This design was run with modified .lib files in place of the original ASAP7 PDK's. Gate delays, capacitances and power were changed (see the excerpt below), so these are not the results of the original ASAP7. The PDK's .lef, .gds and wire RC files are unchanged.

<file path="src/rtl/serial_subtractor.sv">
// Bit-serial two's-complement subtractor: Yout = A - B, one bit per clock, LSB first.
// Result and borrow/overflow/zero flags update together on the final bit; start/busy/done sequencing.
module serial_subtractor #(
  parameter int WIDTH = 8
) (
  input  logic             clk,
  input  logic             rst_n,
  input  logic             start,
  input  logic [WIDTH-1:0] A,
  input  logic [WIDTH-1:0] B,
  output logic [WIDTH-1:0] Yout,
  output logic             borrow,
  output logic             ovf,
  output logic             zero,
  output logic             busy,
  output logic             done,
  output logic [1:0]       state_dbg
);

  localparam int CW = (WIDTH > 2) ? $clog2(WIDTH) : 1;
  localparam logic [CW-1:0] LAST_BIT = CW'(WIDTH - 1);

  typedef enum logic [1:0] {
    S_IDLE = 2'd0,
    S_BUSY = 2'd1,
    S_DONE = 2'd2
  } state_t;

  state_t           state_q, state_d;
  logic [CW-1:0]    cnt_q, cnt_d;
  logic [WIDTH-1:0] a_sh_q, a_sh_d;
  logic [WIDTH-1:0] b_sh_q, b_sh_d;
  logic [WIDTH-1:0] res_q, res_d;
  logic             br_q, br_d;
  logic             a_msb_q, a_msb_d;
  logic             b_msb_q, b_msb_d;
  logic [WIDTH-1:0] yout_q, yout_d;
  logic             borrow_q, borrow_d;
  logic             ovf_q, ovf_d;
  logic             zero_q, zero_d;

  logic bit_a, bit_b, diff_bit, br_next;

  assign bit_a    = a_sh_q[0];
  assign bit_b    = b_sh_q[0];
  assign diff_bit = bit_a ^ bit_b ^ br_q;
  assign br_next  = (~bit_a & bit_b) | (~(bit_a ^ bit_b) & br_q);

  always_comb begin
    state_d  = state_q;
    cnt_d    = cnt_q;
    a_sh_d   = a_sh_q;
    b_sh_d   = b_sh_q;
    res_d    = res_q;
    br_d     = br_q;
    a_msb_d  = a_msb_q;
    b_msb_d  = b_msb_q;
    yout_d   = yout_q;
    borrow_d = borrow_q;
    ovf_d    = ovf_q;
    zero_d   = zero_q;

    case (state_q)
      S_IDLE, S_DONE: begin
        if (start) begin
          a_sh_d  = A;
          b_sh_d  = B;
          a_msb_d = A[WIDTH-1];
          b_msb_d = B[WIDTH-1];
          res_d   = '0;
          br_d    = 1'b0;
          cnt_d   = '0;
          state_d = S_BUSY;
        end else if (state_q == S_DONE) begin
          state_d = S_IDLE;
        end
      end
      S_BUSY: begin
        // start is deliberately ignored here; the operands stay as latched.
        a_sh_d = a_sh_q >> 1;
        b_sh_d = b_sh_q >> 1;
        res_d  = {diff_bit, res_q[WIDTH-1:1]};
        br_d   = br_next;
        cnt_d  = cnt_q + 1'b1;
        if (cnt_q == LAST_BIT) begin
          cnt_d    = '0;
          yout_d   = res_d;
          borrow_d = br_next;
          ovf_d    = (a_msb_q != b_msb_q) && (diff_bit != a_msb_q);
          zero_d   = (res_d == '0);
          state_d  = S_DONE;
        end
      end
      default: state_d = S_IDLE;
    endcase
  end

  always_ff @(posedge clk or negedge rst_n) begin
    if (!rst_n) begin
      state_q  <= S_IDLE;
      cnt_q    <= '0;
      a_sh_q   <= '0;
      b_sh_q   <= '0;
      res_q    <= '0;
      br_q     <= 1'b0;
      a_msb_q  <= 1'b0;
      b_msb_q  <= 1'b0;
      yout_q   <= '0;
      borrow_q <= 1'b0;
      ovf_q    <= 1'b0;
      zero_q   <= 1'b0;
    end else begin
      state_q  <= state_d;
      cnt_q    <= cnt_d;
      a_sh_q   <= a_sh_d;
      b_sh_q   <= b_sh_d;
      res_q    <= res_d;
      br_q     <= br_d;
      a_msb_q  <= a_msb_d;
      b_msb_q  <= b_msb_d;
      yout_q   <= yout_d;
      borrow_q <= borrow_d;
      ovf_q    <= ovf_d;
      zero_q   <= zero_d;
    end
  end

  // busy/done decode straight from the state register, so both are registered
  // and done lasts exactly the one cycle spent in DONE.
  assign busy      = (state_q == S_BUSY);
  assign done      = (state_q == S_DONE);
  assign state_dbg = state_q;
  assign Yout      = yout_q;
  assign borrow    = borrow_q;
  assign ovf       = ovf_q;
  assign zero      = zero_q;

endmodule

</file>
<file path="config.mk">
export PLATFORM = asap7
export DESIGN_NAME = serial_subtractor
export DESIGN_NICKNAME = d
export VERILOG_FILES = /design/src/rtl/serial_subtractor.sv
export SDC_FILE = /design/constraint.sdc
export NUM_CORES = 1
export LEC_CHECK = 0
export ABC_AREA = 1
export BUFFER_PORTS_ARGS = -buffer_cell BUFx2_ASAP7_75t_R
export CAP_MARGIN = 10
export CORE_ASPECT_RATIO = 0.9
export CORE_UTILIZATION = 57
export CORNER = TC
export DETAILED_ROUTE_END_ITERATION = 10
export GPL_ROUTABILITY_DRIVEN = 0
export PLACE_DENSITY = 0.81
export SYNTH_ARGS = -nofsm -noshare
export SYNTH_HDL_FRONTEND = slang
export SYNTH_SLANG_ARGS = --single-unit
export TC_NLDM_LIB_FILES = /design/modified/asap7sc7p5t_AO_RVT_TT_nldm_211120.lib /design/modified/asap7sc7p5t_INVBUF_RVT_TT_nldm_220122.lib /design/modified/asap7sc7p5t_OA_RVT_TT_nldm_211120.lib /design/modified/asap7sc7p5t_SIMPLE_RVT_TT_nldm_211120.lib /design/modified/asap7sc7p5t_SEQ_RVT_TT_nldm_220123.lib
</file>
<file path="constraint.sdc">
# times in ps, capacitances in fF
create_clock -name clk -period 355 [get_ports clk]
set_input_delay 71 -clock clk [delete_from_list [all_inputs] [get_ports clk]]
set_output_delay 71 -clock clk [all_outputs]
set_load 1 [all_outputs]
</file>
<file path="asap7_excerpts/config.mk">
# From asap7/config.mk (excerpt)
# A value set with ?= is a default, which the design's own settings replace.
export DONT_USE_CELLS          = *x1p*_ASAP7* *xp*_ASAP7*
export DONT_USE_CELLS          += SDF* ICG*
export IO_PLACER_H             ?= M4
export IO_PLACER_V             ?= M5
export PLACE_DENSITY ?= 0.60
export MIN_ROUTING_LAYER       ?= M2
export MIN_CLK_ROUTING_LAYER   ?= M4
export MAX_ROUTING_LAYER       ?= M7
</file>
<file path="asap7_excerpts/tech.lef">
# From asap7/lef/asap7_tech_1x_201209.lef (excerpt)
LAYER M2
  TYPE ROUTING ;
  DIRECTION HORIZONTAL ;
  WIDTH 0.018 ;
  PITCH 0.045 0.036 ;
END M2
LAYER M3
  TYPE ROUTING ;
  DIRECTION VERTICAL ;
  PITCH 0.036 ;
  WIDTH 0.018 ;
END M3
LAYER M4
  TYPE ROUTING ;
  DIRECTION HORIZONTAL ;
  PITCH 0.048 ;
  WIDTH 0.024 ;
END M4
LAYER M5
  TYPE ROUTING ;
  DIRECTION VERTICAL ;
  PITCH 0.048 ;
  WIDTH 0.024 ;
END M5
LAYER M6
  TYPE ROUTING ;
  DIRECTION HORIZONTAL ;
  PITCH 0.064 ;
  WIDTH 0.032 ;
END M6
LAYER M7
  TYPE ROUTING ;
  DIRECTION VERTICAL ;
  PITCH 0.064 ;
  WIDTH 0.032 ;
  TYPE ROUTING ;
  DIRECTION VERTICAL ;
END M7
# From asap7/lef/asap7sc7p5t_28_R_1x_220121a.lef (excerpt)
SITE asap7sc7p5t
  CLASS CORE ;
  SIZE 0.054 BY 0.270 ;
END asap7sc7p5t
</file>
<file path="asap7_excerpts/setRC.tcl">
# From asap7/setRC.tcl (excerpt)
# kohm/um and fF/um, for estimates until the routed wires are extracted.
set_layer_rc -layer M2 -resistance 4.62311E-02 -capacitance 1.84542E-01
set_layer_rc -layer M3 -resistance 3.63251E-02 -capacitance 1.53955E-01
set_layer_rc -layer M4 -resistance 2.03083E-02 -capacitance 1.89434E-01
set_layer_rc -layer M5 -resistance 1.93005E-02 -capacitance 1.71593E-01
set_layer_rc -layer M6 -resistance 1.18619E-02 -capacitance 1.76146E-01
set_layer_rc -layer M7 -resistance 1.25311E-02 -capacitance 1.47030E-01
set_wire_rc -signal -resistance 3.23151E-02 -capacitance 1.73323E-01
set_wire_rc -clock -resistance 5.13971E-02 -capacitance 1.44549E-01
</file>
<file path="asap7_excerpts/modified/cells.lib">
/* Modified .lib (not the original ASAP7 values) */
/* An excerpt, not the whole library; the values are the modified ones that the flow read. It holds,
   for a selection of cell families, the type with the most total area after synthesis of the first
   run. It also covers part of the worst setup path after layout of the first run. Delay tables are
   given for some arcs of that path, cut to the rows and columns near its slews and loads. Further
   tables are examples, with their first few index points only. Units and nominal conditions, the
   same in each file, are given once. Other cells, attributes and tables are omitted. */
/* /design/modified/asap7sc7p5t_AO_RVT_TT_nldm_211120.lib (modified) */
library (asap7sc7p5t_AO_RVT_TT_nldm_211120) {
  delay_model : table_lookup;
  capacitive_load_unit (1,ff);
  leakage_power_unit : "1pW";
  time_unit : "1ps";
  voltage_unit : "1V";
  nom_voltage : 0.7;
  lu_table_template (delay_template_7x7_x1) {
    variable_1 : input_net_transition;
    variable_2 : total_output_net_capacitance;
  }
  power_lut_template (power_template_7x7_x1) {
    variable_1 : input_transition_time;
    variable_2 : total_output_net_capacitance;
  }
  cell (AOI22x1_ASAP7_75t_R) {
    area : 0.1458;
    leakage_power () {
      value : 98.7515;
    }
    pin (Y) {
      direction : output;
      function : "(!A1 * !B1) + (!A1 * !B2) + (!A2 * !B1) + (!A2 * !B2)";
      timing () {
        related_pin : "A1";
        timing_sense : negative_unate;
        timing_type : combinational;
        cell_rise (delay_template_7x7_x1) {
          index_1 ("5, 10");
          index_2 ("0.72, 1.44");
          values ( \
            "13.8178, 17.1615", \
            "15.6218, 18.8842" \
          );
        }
      }
      internal_power () {
        related_pin : "B2";
        when : "(!A1 * !A2 * B1)";
        rise_power (power_template_7x7_x1) {
          index_1 ("5, 10");
          index_2 ("0.72, 1.44, 2.88");
          values ( \
            "0.552947, 0.558164, 0.562845", \
            "0.542307, 0.548763, 0.555555" \
          );
        }
      }
    }
    pin (A1) {
      direction : input;
      capacitance : 0.7713;
    }
    pin (A2) {
      direction : input;
      capacitance : 0.867938;
    }
    pin (B1) {
      direction : input;
      capacitance : 0.703768;
    }
    pin (B2) {
      direction : input;
      capacitance : 0.807372;
    }
  }
}
/* /design/modified/asap7sc7p5t_INVBUF_RVT_TT_nldm_220122.lib (modified) */
library (asap7sc7p5t_INVBUF_RVT_TT_nldm_211120) {
  lu_table_template (delay_template_7x7_x1) {
    variable_1 : input_net_transition;
    variable_2 : total_output_net_capacitance;
  }
  cell (BUFx2_ASAP7_75t_R) {
    area : 0.0729;
    leakage_power () {
      value : 58.6632;
    }
    pin (Y) {
      direction : output;
      function : "A";
      timing () {
        related_pin : "A";
        timing_sense : positive_unate;
        timing_type : combinational;
        cell_fall (delay_template_7x7_x1) {
          index_1 ("20, 40, 80");
          index_2 ("1.44, 2.88");
          values ( \
            "28.8395, 32.4511", \
            "36.6283, 40.4401", \
            "47.3722, 51.4791" \
          );
        }
      }
    }
    pin (A) {
      direction : input;
      capacitance : 0.518251;
    }
  }
  cell (INVx1_ASAP7_75t_R) {
    area : 0.04374;
    leakage_power () {
      value : 23.0215;
    }
    pin (Y) {
      direction : output;
      function : "!A";
      timing () {
        related_pin : "A";
        timing_sense : negative_unate;
        timing_type : combinational;
        cell_rise (delay_template_7x7_x1) {
          index_1 ("5, 10, 20");
          index_2 ("0.72, 1.44, 2.88");
          values ( \
            "6.63086, 9.4476, 14.9525", \
            "8.35139, 11.1513, 16.6204", \
            "11.1295, 14.6579, 20.318" \
          );
        }
      }
    }
    pin (A) {
      direction : input;
      capacitance : 0.564134;
    }
  }
}
/* /design/modified/asap7sc7p5t_OA_RVT_TT_nldm_211120.lib (modified) */
library (asap7sc7p5t_OA_RVT_TT_nldm_211120) {
  lu_table_template (delay_template_7x7_x1) {
    variable_1 : input_net_transition;
    variable_2 : total_output_net_capacitance;
  }
  power_lut_template (power_template_7x7_x1) {
    variable_1 : input_transition_time;
    variable_2 : total_output_net_capacitance;
  }
  cell (OAI21x1_ASAP7_75t_R) {
    area : 0.11664;
    leakage_power () {
      value : 72.8442;
    }
    pin (Y) {
      direction : output;
      function : "(!A1 * !A2) + (!B)";
      timing () {
        related_pin : "A1";
        timing_sense : negative_unate;
        timing_type : combinational;
        cell_rise (delay_template_7x7_x1) {
          index_1 ("5, 10");
          index_2 ("0.72, 1.44");
          values ( \
            "11.8813, 15.1586", \
            "13.6259, 16.936" \
          );
        }
      }
      internal_power () {
        related_pin : "B";
        when : "(!A1 * A2)";
        rise_power (power_template_7x7_x1) {
          index_1 ("5, 10");
          index_2 ("0.72, 1.44, 2.88");
          values ( \
            "0.459022, 0.463952, 0.471874", \
            "0.445651, 0.45458, 0.457825" \
          );
        }
      }
    }
    pin (A1) {
      direction : input;
      capacitance : 1.12352;
    }
    pin (A2) {
      direction : input;
      capacitance : 0.962022;
    }
    pin (B) {
      direction : input;
      capacitance : 1.2632;
    }
  }
}
/* /design/modified/asap7sc7p5t_SIMPLE_RVT_TT_nldm_211120.lib (modified) */
library (asap7sc7p5t_SIMPLE_RVT_TT_nldm_211120) {
  lu_table_template (delay_template_7x7_x1) {
    variable_1 : input_net_transition;
    variable_2 : total_output_net_capacitance;
  }
  cell (AND3x1_ASAP7_75t_R) {
    area : 0.08748;
    leakage_power () {
      value : 68.5168;
    }
    pin (Y) {
      direction : output;
      function : "(A * B * C)";
      timing () {
        related_pin : "A";
        timing_sense : positive_unate;
        timing_type : combinational;
        cell_rise (delay_template_7x7_x1) {
          index_1 ("5, 10, 20");
          index_2 ("0.72, 1.44, 2.88");
          values ( \
            "33.7309, 39.5558, 49.5175", \
            "35.7265, 41.6242, 51.4714", \
            "40.1403, 45.8684, 55.8127" \
          );
        }
      }
    }
    pin (A) {
      direction : input;
      capacitance : 0.501292;
    }
    pin (B) {
      direction : input;
      capacitance : 0.470063;
    }
    pin (C) {
      direction : input;
      capacitance : 0.469446;
    }
  }
  cell (FAx1_ASAP7_75t_R) {
    area : 0.20412;
    leakage_power () {
      value : 103.973;
    }
    pin (CON) {
      direction : output;
      function : "(!A * !B) + (!A * !CI) + (!B * !CI)";
      timing () {
        related_pin : "A";
        timing_sense : negative_unate;
        timing_type : combinational;
        cell_rise (delay_template_7x7_x1) {
          index_1 ("5, 10");
          index_2 ("0.72, 1.44, 2.88");
          values ( \
            "20.5951, 26.6365, 38.6534", \
            "22.3106, 28.4097, 40.4119" \
          );
        }
      }
    }
    pin (SN) {
      direction : output;
      function : "(A * B * !CI) + (A * !B * CI) + (!A * B * CI) + (!A * !B * !CI)";
    }
    pin (A) {
      direction : input;
      capacitance : 1.2606;
    }
    pin (B) {
      direction : input;
      capacitance : 1.37773;
    }
    pin (CI) {
      direction : input;
      capacitance : 1.03118;
    }
  }
  cell (NAND2x1_ASAP7_75t_R) {
    area : 0.08748;
    leakage_power () {
      value : 44.7054;
    }
    pin (Y) {
      direction : output;
      function : "(!A) + (!B)";
      timing () {
        related_pin : "A";
        timing_sense : negative_unate;
        timing_type : combinational;
        cell_rise (delay_template_7x7_x1) {
          index_1 ("5, 10, 20");
          index_2 ("0.72, 1.44");
          values ( \
            "15.3581, 19.7451", \
            "17.8969, 22.4279", \
            "23.311, 27.7567" \
          );
        }
      }
    }
    pin (A) {
      direction : input;
      capacitance : 0.802048;
    }
    pin (B) {
      direction : input;
      capacitance : 0.802168;
    }
  }
  cell (NOR2x1_ASAP7_75t_R) {
    area : 0.08748;
    leakage_power () {
      value : 59.0852;
    }
    pin (Y) {
      direction : output;
      function : "(!A * !B)";
    }
    pin (A) {
      direction : input;
      capacitance : 0.981333;
    }
    pin (B) {
      direction : input;
      capacitance : 0.996836;
    }
  }
  cell (NOR2x2_ASAP7_75t_R) {
    area : 0.1458;
    pin (Y) {
      direction : output;
      function : "(!A * !B)";
      timing () {
        related_pin : "A";
        timing_sense : negative_unate;
        timing_type : combinational;
        cell_fall (delay_template_7x7_x1) {
          index_1 ("20, 40, 80");
          index_2 ("5.76, 11.52, 23.04");
          values ( \
            "29.1336, 42.0815, 67.6696", \
            "38.3515, 51.7744, 77.8816", \
            "51.698, 69.5949, 97.4652" \
          );
        }
      }
    }
    pin (A) {
      direction : input;
      capacitance : 1.89217;
    }
    pin (B) {
      direction : input;
      capacitance : 2.00981;
    }
  }
  cell (OR3x1_ASAP7_75t_R) {
    area : 0.08748;
    leakage_power () {
      value : 53.3447;
    }
    pin (Y) {
      direction : output;
      function : "(A) + (B) + (C)";
      timing () {
        related_pin : "A";
        timing_sense : positive_unate;
        timing_type : combinational;
        cell_rise (delay_template_7x7_x1) {
          index_1 ("5, 10, 20");
          index_2 ("0.72, 1.44");
          values ( \
            "14.7682, 18.1652", \
            "16.6282, 20.0187", \
            "19.8195, 23.2182" \
          );
        }
      }
    }
    pin (A) {
      direction : input;
      capacitance : 0.502783;
    }
    pin (B) {
      direction : input;
      capacitance : 0.470103;
    }
    pin (C) {
      direction : input;
      capacitance : 0.470346;
    }
  }
  cell (TIEHIx1_ASAP7_75t_R) {
    area : 0.04374;
    leakage_power () {
      value : 0.491026;
    }
    pin (H) {
      direction : output;
      function : "1";
    }
  }
  cell (XNOR2x2_ASAP7_75t_R) {
    area : 0.16038;
    leakage_power () {
      value : 118.269;
    }
    pin (Y) {
      direction : output;
      function : "(A * B) + (!A * !B)";
      timing () {
        related_pin : "A";
        timing_sense : positive_unate;
        timing_type : combinational;
        when : "B";
        cell_rise (delay_template_7x7_x1) {
          index_1 ("5, 10, 20");
          index_2 ("1.44, 2.88, 5.76");
          values ( \
            "39.5491, 46.2235, 57.6857", \
            "41.6343, 48.3079, 59.7724", \
            "45.6945, 52.346, 63.7678" \
          );
        }
      }
    }
    pin (A) {
      direction : input;
      capacitance : 0.826757;
    }
    pin (B) {
      direction : input;
      capacitance : 0.799296;
    }
  }
}
/* /design/modified/asap7sc7p5t_SEQ_RVT_TT_nldm_220123.lib (modified) */
library (asap7sc7p5t_SEQ_RVT_TT_nldm_220123) {
  lu_table_template (delay_template_7x7) {
    variable_1 : input_net_transition;
    variable_2 : total_output_net_capacitance;
  }
  power_lut_template (passive_power_template_7x1) {
    variable_1 : input_transition_time;
  }
  cell (DFFASRHQNx1_ASAP7_75t_R) {
    area : 0.37908;
    leakage_power () {
      value : 173.133;
    }
    pin (QN) {
      direction : output;
      function : "IQN";
      timing () {
        related_pin : "CLK";
        timing_sense : non_unate;
        timing_type : rising_edge;
        cell_rise (delay_template_7x7) {
          index_1 ("20, 40");
          index_2 ("1.44, 2.88, 5.76");
          values ( \
            "59.1056, 67.2901, 80.8291", \
            "64.4462, 72.6413, 86.1841" \
          );
        }
      }
    }
    pin (CLK) {
      direction : input;
      capacitance : 0.370319;
      internal_power () {
        when : "(!D * !RESETN * !SETN * !QN)";
        rise_power (passive_power_template_7x1) {
          index_1 ("5, 10");
          values ( \
            "0.429893, 0.425214" \
          );
        }
      }
    }
    pin (D) {
      direction : input;
      capacitance : 0.449343;
    }
    pin (RESETN) {
      direction : input;
      capacitance : 0.591832;
    }
    pin (SETN) {
      direction : input;
      capacitance : 0.86356;
    }
    ff (IQN,IQNN) {
      clear : "!SETN";
      clocked_on : "CLK";
      next_state : "!D";
      preset : "!RESETN";
    }
  }
}
</file>
(results with the modified .lib)
Use of the excerpt's cells after synthesis of the first run
{ "synth_cells_by_type": {"columns": ["cell_type", "count", "total_area_um2"], "rows": [
  ["DFFASRHQNx1", 42, 15.921],
  ["OAI21x1", 30, 3.499],
  ["AOI22x1", 15, 2.187],
  ["INVx1", 33, 1.443],
  ["BUFx2", 10, 0.729],
  ["NAND2x1", 7, 0.612],
  ["NOR2x1", 6, 0.525],
  ["FAx1", 1, 0.204],
  ["AND3x1", 2, 0.175],
  ["OR3x1", 2, 0.175],
  ["XNOR2x2", 1, 0.160],
  ["TIEHIx1", 1, 0.044],
  ["other types (9)", 33, 3.937],
  ["total", 183, 29.612]
]} }

Cell delays on the worst setup path of the routed design of the first run
Loads are pin plus wire capacitance. Wire resistance can move a delay away from a plain table lookup.
{ "layout_path_start": {"path_type": "flip-flop to output port", "launch_clock_arrival_ps": 63.5} }
{ "layout_arcs": {"columns": ["cell_type", "arc", "edge_in_out", "wire_delay_in_ps", "input_transition_ps", "load_fF", "arc_delay_ps"], "rows": [
  ["DFFASRHQNx1", "CLK -> QN", "rise -> rise", 0.0, 37.3, 5.59, 84.3],
  ["NOR2x2", "A -> Y", "rise -> fall", 0.7, 61.1, 9.65, 55.3],
  ["BUFx2", "A -> Y", "fall -> fall", 1.6, 68.5, 1.13, 43.4]
]} }
{ "layout_path_end": {"arrival_time_ps": 248.9, "required_time_ps": 284.0, "path_slack_ps": 35.1} }

(results with the modified .lib)
==> flow_summary.toml, run 1 <==
[detailed_routing]
postRouteAntennaNets = 0
totalWireLength_um = 480
drc = 0
routedWlPerCell_um = 1.56
routed_via_density = 6.10
drt-pass1-iter-count = 3
vias = 1873
drt_iter0_markers = 20

[critical_path]
path_max_fanout = 10
reg2reg_from = "b_sh_q[0]$_DFFE_PN0P_"
start_kind = "register"
crit_path_end_kind = "primary output"
r2r_cells = 7
crit_required_ps = 284
r2r-end = "zero$_DFFE_PN0P_"
worstPathArrival_ps = 249
critical_path_class = "reg2out"
ff2ff_setup_slack_ps = 51

[cts]
cts_hold_buf = 0
numCtsBuffers = 5
cts_tree = "built"
cts_root_buffer = "BUFx2"
cts_htree_levels = 2
worst_skew_pair.late_latency_ps = 64
cts_buffer_depth = 2
clock_sinks = 42
clkTransAtPathRegs_ps = 38

[power]
p_seq_frac = 0.497
power.leakage_nw = 10.8
p_sw_mw = 0.277
p_sw_frac = 0.334
power.internal_mw = 0.552
pwr-share-comb = 0.419
clkPwrFrac = 0.084
pwr_density_cell_nw_per_um2 = 23400
peakVddDrop_uv = 6230

[grt]
track_usage = 0.0769
m3_usage = 0.143
grt_pass1_wl_um = 812
grt_pass1_vias = 1792
grt_busiest_layer = "M2"
grt_overflow = 0
m4_usage = 0.0303
grt_max_degree = 43
m2_usage = 0.178

[placed_design]
dpl-instance-area_um2 = 34.7
io_buffers = 33
placed_cells = 299
dp_hpwl_um = 351

[timing]
tns_ps = 0
period_needed_ps = 320
rsz0062_at_grt = "false"
fin_worst_skew_ps = 5.20
hold_viol = 0
max_freq_ghz = 3.13
maxSlewViolCount = 0
timing.final.crit_share = 0.901
setup_violations = 0
worstMarginPinSlew_ps = 192
hold_ws_ps = 25.1
slew_headroom = 0.402

[synthesis]
ys_seq_area_frac = 0.538
yosys.area.top_type = "DFFASRHQNx1"
netlist.area_leader.share = 0.538
ys_ff_latch = 42
netlist_area_um2 = 29.6
syn_inst = 183
ys_warn_count = 1
netlist_top_cells_area = "DFFASRHQNx1 54%, OAI21x1 12%, AOI22x1 7.4%"
avgSynthCellArea_um2 = 0.162
synth.distinct_cells = 21

[floorplan]
die_y_um = 8.84
dieWidth_um = 9.60
pin_count = 34
start_util = 0.580
rows = 25
die_area_um2 = 84.8
fp.coreArea_um2 = 51.0

[job]
max-cap-violations = 0

[final_layout]
fin_area_um2 = 35.4
drive_above_1_share = 0.214
fillCellCount = 276
nets = 276
final_cells = 307
num_antenna_cells = 0
syn2layout_area_growth_pct = 19.5
post-route-util = 0.693

[hold_path]
holdPathStages = 3
hp-start = "B[1]"
hp-class = "in2reg"
whs_endpoint = "b_sh_q[1]$_DFFE_PN0P_"

[outcome]
outcome = "finished clean"
==> routing by layer <==
layer,wire length (um),up-vias,share of wire
M7,0,-,0
M6,0,0,0
M5,23,0,0.048
M4,45,31,0.094
M3,233,104,0.49
M2,177,1039,0.37
M1,-,699,-
==> placed cells by master (no fill, tap or decap), drive strengths merged <==
cell        n
TIEHI      42
AO21        6
OAI21      30
XNOR2       1
AOI22      15
AND3        2
BUF        44
DFFASRHQN  42
FA          1
OAI22       9
OA21        2
AOI21       7
OR3         2
NOR3        1
NAND2      10
NOR2        6
INV        37
==> kinds of logic (layout without fill, tap and decap cells) <==
kind of cell | Yosys count | after routing | synth area share
AO/OA/AOI/OAI | 69 | 69 | 0.289
buffers and inverters | 48 | 81 | 0.0896
flip-flops | 42 | 42 | 0.538
AND/OR/NAND/NOR | 21 | 21 | 0.0704
adder cells (fa/ha/maj) | 1 | 1 | 0.00689
other | 1 | 42 | 0.00148
XOR/XNOR | 1 | 1 | 0.00542
==> sequential cells by signal (all words and copies together) (netlist names) <==
signal / cells
b_sh_q: 8
br_q: 1
state_dbg: 2
zero: 1
cnt_q: 3
a_sh_q: 8
a_msb_q: 1
res_q: 7
borrow: 1
ovf: 1
Yout: 8
b_msb_q: 1
==> worst max path at each step <==
stage,from,to,slack [ps],cells past startpoint
after floorplan,b_sh_q[0]$_DFFE_PN0P_,zero$_DFFE_PN0P_,80,7
after global placement,b_sh_q[0]$_DFFE_PN0P_,zero$_DFFE_PN0P_,59,7
after detailed placement,b_sh_q[0]$_DFFE_PN0P_,zero$_DFFE_PN0P_,53,7
after CTS,state_dbg[0]$_DFFE_PN0P_,busy,7,2
after global routing,state_dbg[0]$_DFFE_PN0P_,busy,22,2
final,state_dbg[0]$_DFFE_PN0P_,busy,35,2
==> critical path, stage by stage, from the launching register on <==
cell and delay [ps]:
DFFASRHQNx1 84, NOR2x2 55, BUFx2 43
==> timing repair <==
| item | 4_1_cts | 5_1_grt |
|---|---|---|
| setup buffers | 0 | 0 |
| endpoints found under the setup margin | 0 | 1 |
| resized for setup | 0 | 1 |
==> area by class of cell <==
class	count	area [um^2]	share of cell area
clock buffers	7	0.612	0.0173
clock inverters	1	0.0583	0.00165
inverters	36	1.63	0.0461
multi-input cells	92	11.1	0.312
flip-flops and latches	42	15.9	0.450
well taps	50	1.46	0.0412
tie cells	42	1.84	0.0519
repair buffers	37	2.81	0.0795
==> through the flow <==
step                power, mW  setup slack (ps)
detailed placement      0.768              53.1
CTS                     0.831              7.04
global route            0.860              22.5
global placement        0.762              59.4
finish                  0.829              35.1
floorplan               0.717              79.8
==> power by group through the flow <==
stage | combinational, mW | sequential (mW) | clock (mW)
after floorplan | 0.303 | 0.414 | 0
after global placement | 0.343 | 0.419 | 0
after detailed placement | 0.348 | 0.421 | 0
after CTS | 0.349 | 0.412 | 0.0703
after global routing | 0.369 | 0.417 | 0.0735
final | 0.347 | 0.412 | 0.0694
==> synthesized netlist by cell type <==
cell and instances:
INVx1 33, OR3x1 2, BUFx2 10, AND3x1 2, INVx2 2, INVx3 1, BUFx6f 2, AOI21x1 7
OAI22x1 9, NOR3x1 1, NAND2x2 3, DFFASRHQNx1 42, AOI22x1 15, OAI21x1 30, TIEHIx1 1, NOR2x1 6
XNOR2x2 1, AO21x1 6, NAND2x1 7, OA21x2 2, FAx1 1
Note: power is estimated with default switching activity, not from simulation.
==> run 2: changes to the inputs <==
- CORE_ASPECT_RATIO: 0.9 -> not set
- CORE_UTILIZATION: 57 -> 50
- CTS_BUF_LIST: not set -> BUFx2_ASAP7_75t_R BUFx4_ASAP7_75t_R BUFx8_ASAP7_75t_R
- PLACE_DENSITY: 0.81 -> 0.73
(results with the modified .lib)
==> run 2 against run 1 <==
Clock-buffer cell count unchanged. Sequential share of layout area up 0.13 points. Sequential cell count unchanged. Final cell count up 1.6%. Critical path type unchanged. Critical endpoint unchanged.
==> flow_summary.toml, run 2 (synthesized netlist as in run 1, its figures left out) <==
[floorplan]
rows = 28
die_y_um = 9.70
fp.coreArea_um2 = 58.0
die_area_um2 = 94.0
start_util = 0.511
dieWidth_um = 9.70
pin_count = 34

[detailed_routing]
wl_m3_um = 225
vias = 1857
drc = 0
postRouteAntennaNets = 0
wl_m4_um = 37
drt-pass1-iter-count = 3
routed_via_density = 5.95
routedWlPerCell_um = 1.52
drt_iter0_markers = 7
m2_length_um = 187
totalWireLength_um = 473

[cts]
cts_setup_buffers = 0
clkTransAtPathRegs_ps = 37
numCtsBuffers = 5
cts_htree_levels = 2
cts_root_buffer = "BUFx2"
cts_buffer_depth = 2
worst_skew_pair.late_latency_ps = 62
cts_tree = "built"
cts_hold_buf = 0
clock_sinks = 42
post_cts_resized = 0

[critical_path]
path_max_fanout = 8
crit_path_end_kind = "primary output"
crit_required_ps = 284
start_kind = "register"
critical_path_class = "reg2out"
worstPathArrival_ps = 262

[placed_design]
placed_cells = 305
io_buffers = 33
dp_hpwl_um = 344
dpl-instance-area_um2 = 34.8

[timing]
fin_worst_skew_ps = 4.89
setup_violations = 0
slew_headroom = 0.408
tns_ps = 0
hold_ws_ps = 25.7
maxSlewViolCount = 0
worstMarginPinSlew_ps = 189
hold_viol = 0
rsz0062_at_grt = "false"
timing.final.crit_share = 0.937
max_freq_ghz = 3.01
period_needed_ps = 333

[outcome]
outcome = "finished clean"

[power]
peakVddDrop_uv = 4780
pwr_density_cell_nw_per_um2 = 23000
power.leakage_nw = 10.6

[grt]
grt_overflow = 0
track_usage = 0.0652
grt_max_degree = 43
grt_pass1_wl_um = 812
grt_pass1_vias = 1801

[final_layout]
nets = 276
layout_common_cells = "42 x DFFASRHQNx1, 42 x TIEHIx1, 40 x BUFx2"
num_antenna_cells = 0
syn2layout_area_growth_pct = 19.2
fillCellCount = 330
fin_area_um2 = 35.3
final_cells = 312
drive_above_1_share = 0.207

[job]
max-cap-violations = 0

[hold_path]
hp-class = "in2reg"
[run 2: worst paths after layout]
| kind | start | to | slack, ps | depth (start not counted) |
|---|---|---|---|---|
| max in group asynchronous | rst_n | a_sh_q[3]$_DFFE_PN0P_ | 271 | 1 |
| worst max-delay path | state_dbg[0]$_DFFE_PN0P_ | busy | 22 | 2 |
| min in group asynchronous | rst_n | res_q[2]$_DFFE_PN0P_ | 40 | 1 |
| worst min-delay path | B[4] | b_sh_q[4]$_DFFE_PN0P_ | 26 | 3 |
| worst min register to register | b_sh_q[1]$_DFFE_PN0P_ | b_sh_q[1]$_DFFE_PN0P_ | 54 | 1 |
| worst max register to register | b_sh_q[0]$_DFFE_PN0P_ | zero$_DFFE_PN0P_ | 50 | 7 |
[run 2: cell type report]
class | count | area (um^2) | area share
clock buffers | 7 | 0.510 | 0.0145
inverters | 36 | 1.63 | 0.0463
multi-input cells | 92 | 11.0 | 0.312
flip-flops and latches | 42 | 15.9 | 0.451
well taps | 56 | 1.63 | 0.0463
tie cells | 42 | 1.84 | 0.0521
repair buffers | 37 | 2.76 | 0.0781
[run 2: critical path: stages (launching register included)]
cell,delay [ps]
DFFASRHQNx1,80
NOR2x1,69
BUFx2,50
[run 2: metrics by stage]
stage	util	setup slack [ps]	power (mW)
5_1_grt	0.609	9.06	0.843
6_report	0.609	22.3	0.813
2_1_floorplan	-	79.8	0.717
3_5_place_dp	0.600	53.4	0.765
3_3_place_gp	0.600	57.4	0.761
4_1_cts	0.609	19.0	0.818
[run 2: metal layers]
metal	GRT usage	part of all wire	up-vias
M7	0	0	-
M6	0	0	0
M5	0.0268	0.049	0
M4	0.0249	0.078	25
M3	0.122	0.48	93
M2	0.147	0.40	1041
M1	-	-	698
[run 2: report_power, final]
part           switching (mW)  internal (mW)  total (mW)
clock                  0.0358         0.0231      0.0589
combinational           0.183          0.159       0.342
sequential             0.0543          0.357       0.412
total                   0.273          0.540       0.813
==> run 3: changes to the inputs <==
- RECOVER_POWER: not set -> 100
(results with the modified .lib)
==> run 3 against run 2 <==
Critical path type unchanged. Largest cell class unchanged. Register-to-register slack hardly changed. Cell area is 0.41% lower. Fmax is 2.5% higher.
==> flow_summary.toml, run 3 (synthesized netlist as in run 1, its figures left out) <==
[critical_path]
crit_required_ps = 284
crit_path_end_kind = "primary output"
ff2ff_setup_slack_ps = 50
reg2reg_from = "b_sh_q[0]$_DFFE_PN0P_"
critical_path_class = "reg2out"
r2r-end = "zero$_DFFE_PN0P_"
worstPathArrival_ps = 254
r2r_cells = 7
path_max_fanout = 8
start_kind = "register"

[timing]
worstMarginPinSlew_ps = 189
hold_viol = 0
period_needed_ps = 325
hold_ws_ps = 25.8
rsz0062_at_grt = "false"
max_freq_ghz = 3.08
setup_violations = 0
fin_worst_skew_ps = 5.03
maxSlewViolCount = 0
slew_headroom = 0.408
timing.final.crit_share = 0.914
tns_ps = 0

[detailed_routing]
wl_m4_um = 38
routedWlPerCell_um = 1.52
totalWireLength_um = 473
drc = 0
drt-pass1-iter-count = 3
routed_via_density = 5.94
drt_iter0_markers = 7
postRouteAntennaNets = 0
wl_m3_um = 224
vias = 1854
m2_length_um = 186

[grt]
grt_max_degree = 43
grt_pass1_wl_um = 812
grt_overflow = 0
track_usage = 0.0652
grt_pass1_vias = 1801

[placed_design]
dp_hpwl_um = 344
io_buffers = 33
placed_cells = 305

[final_layout]
num_antenna_cells = 0
final_cells = 312
layout_commonest_cell = "BUFx2"
fillCellCount = 334
layout_common_cells = "43 x BUFx2, 42 x DFFASRHQNx1, 42 x TIEHIx1"
syn2layout_area_growth_pct = 18.7
post-route-util = 0.606
drive_above_1_share = 0.195
nets = 276

[cts]
clkTransAtPathRegs_ps = 37
worst_skew_pair.late_latency_ps = 62
cts_buffer_depth = 2
cts_tree = "built"
cts_root_buffer = "BUFx2"
cts_htree_levels = 2
cts_hold_buf = 0
clock_sinks = 42
post_cts_resized = 0
cts_setup_buffers = 0
numCtsBuffers = 5

[floorplan]
fp.coreArea_um2 = 58.0
die_area_um2 = 94.0
start_util = 0.511
dieWidth_um = 9.70
die_y_um = 9.70
rows = 28
pin_count = 34

[hold_path]
whs_endpoint = "b_sh_q[4]$_DFFE_PN0P_"
holdPathStages = 3
hp-start = "B[4]"
hp-class = "in2reg"

[outcome]
outcome = "finished clean"

[power]
power.leakage_nw = 10.5
pwr_density_cell_nw_per_um2 = 23000
peakVddDrop_uv = 4690

[job]
max-cap-violations = 0
run 3: metal layers:
metal  track usage  share of wire
M2           0.147           0.39
M3           0.122           0.47
M4          0.0249          0.080
M5          0.0268          0.049
M6               0              0
M7               0              0
run 3: stage by stage:
| step | worst slack (ps) | instance area, um^2 | power, mW |
|---|---|---|---|
| 2_1_floorplan | 79.8 | 31.4 | 0.717 |
| 3_3_place_gp | 57.4 | 34.8 | 0.761 |
| 3_5_place_dp | 53.4 | 34.8 | 0.765 |
| 4_1_cts | 19.0 | 35.3 | 0.818 |
| 5_1_grt | 15.4 | 35.1 | 0.839 |
| 6_report | 30.4 | 35.1 | 0.808 |
run 3: where the power goes:
group	internal (mW)	total, mW	switching [mW]
clock	0.0231	0.0588	0.0356
combinational	0.157	0.339	0.182
sequential	0.357	0.411	0.0535
run 3: cell type report:
| cell class | count | area, um^2 | share of cell area |
|---|---|---|---|
| clock buffer | 7 | 0.510 | 0.0145 |
| inverter | 36 | 1.59 | 0.0452 |
| multi-input combinational | 92 | 10.9 | 0.311 |
| sequential | 42 | 15.9 | 0.453 |
| tap | 56 | 1.63 | 0.0465 |
| tie | 42 | 1.84 | 0.0523 |
| timing repair buffer | 37 | 2.71 | 0.0772 |
run 3: worst max-delay path by stage:
stage	slack, ps	endpoint	cells after the start	startpoint
floorplan	80	zero$_DFFE_PN0P_	7	b_sh_q[0]$_DFFE_PN0P_
global placement	57	zero$_DFFE_PN0P_	7	b_sh_q[0]$_DFFE_PN0P_
detailed placement	53	zero$_DFFE_PN0P_	7	b_sh_q[0]$_DFFE_PN0P_
CTS	19	busy	2	state_dbg[0]$_DFFE_PN0P_
global route	15	busy	3	state_dbg[1]$_DFFE_PN0P_
finish	30	busy	3	state_dbg[1]$_DFFE_PN0P_
run 3: critical path, cell delays in order, from the launching register on:
cell	delay [ps]
DFFASRHQNx1	77
INVx2	16
NOR2x1	48
BUFx2	49
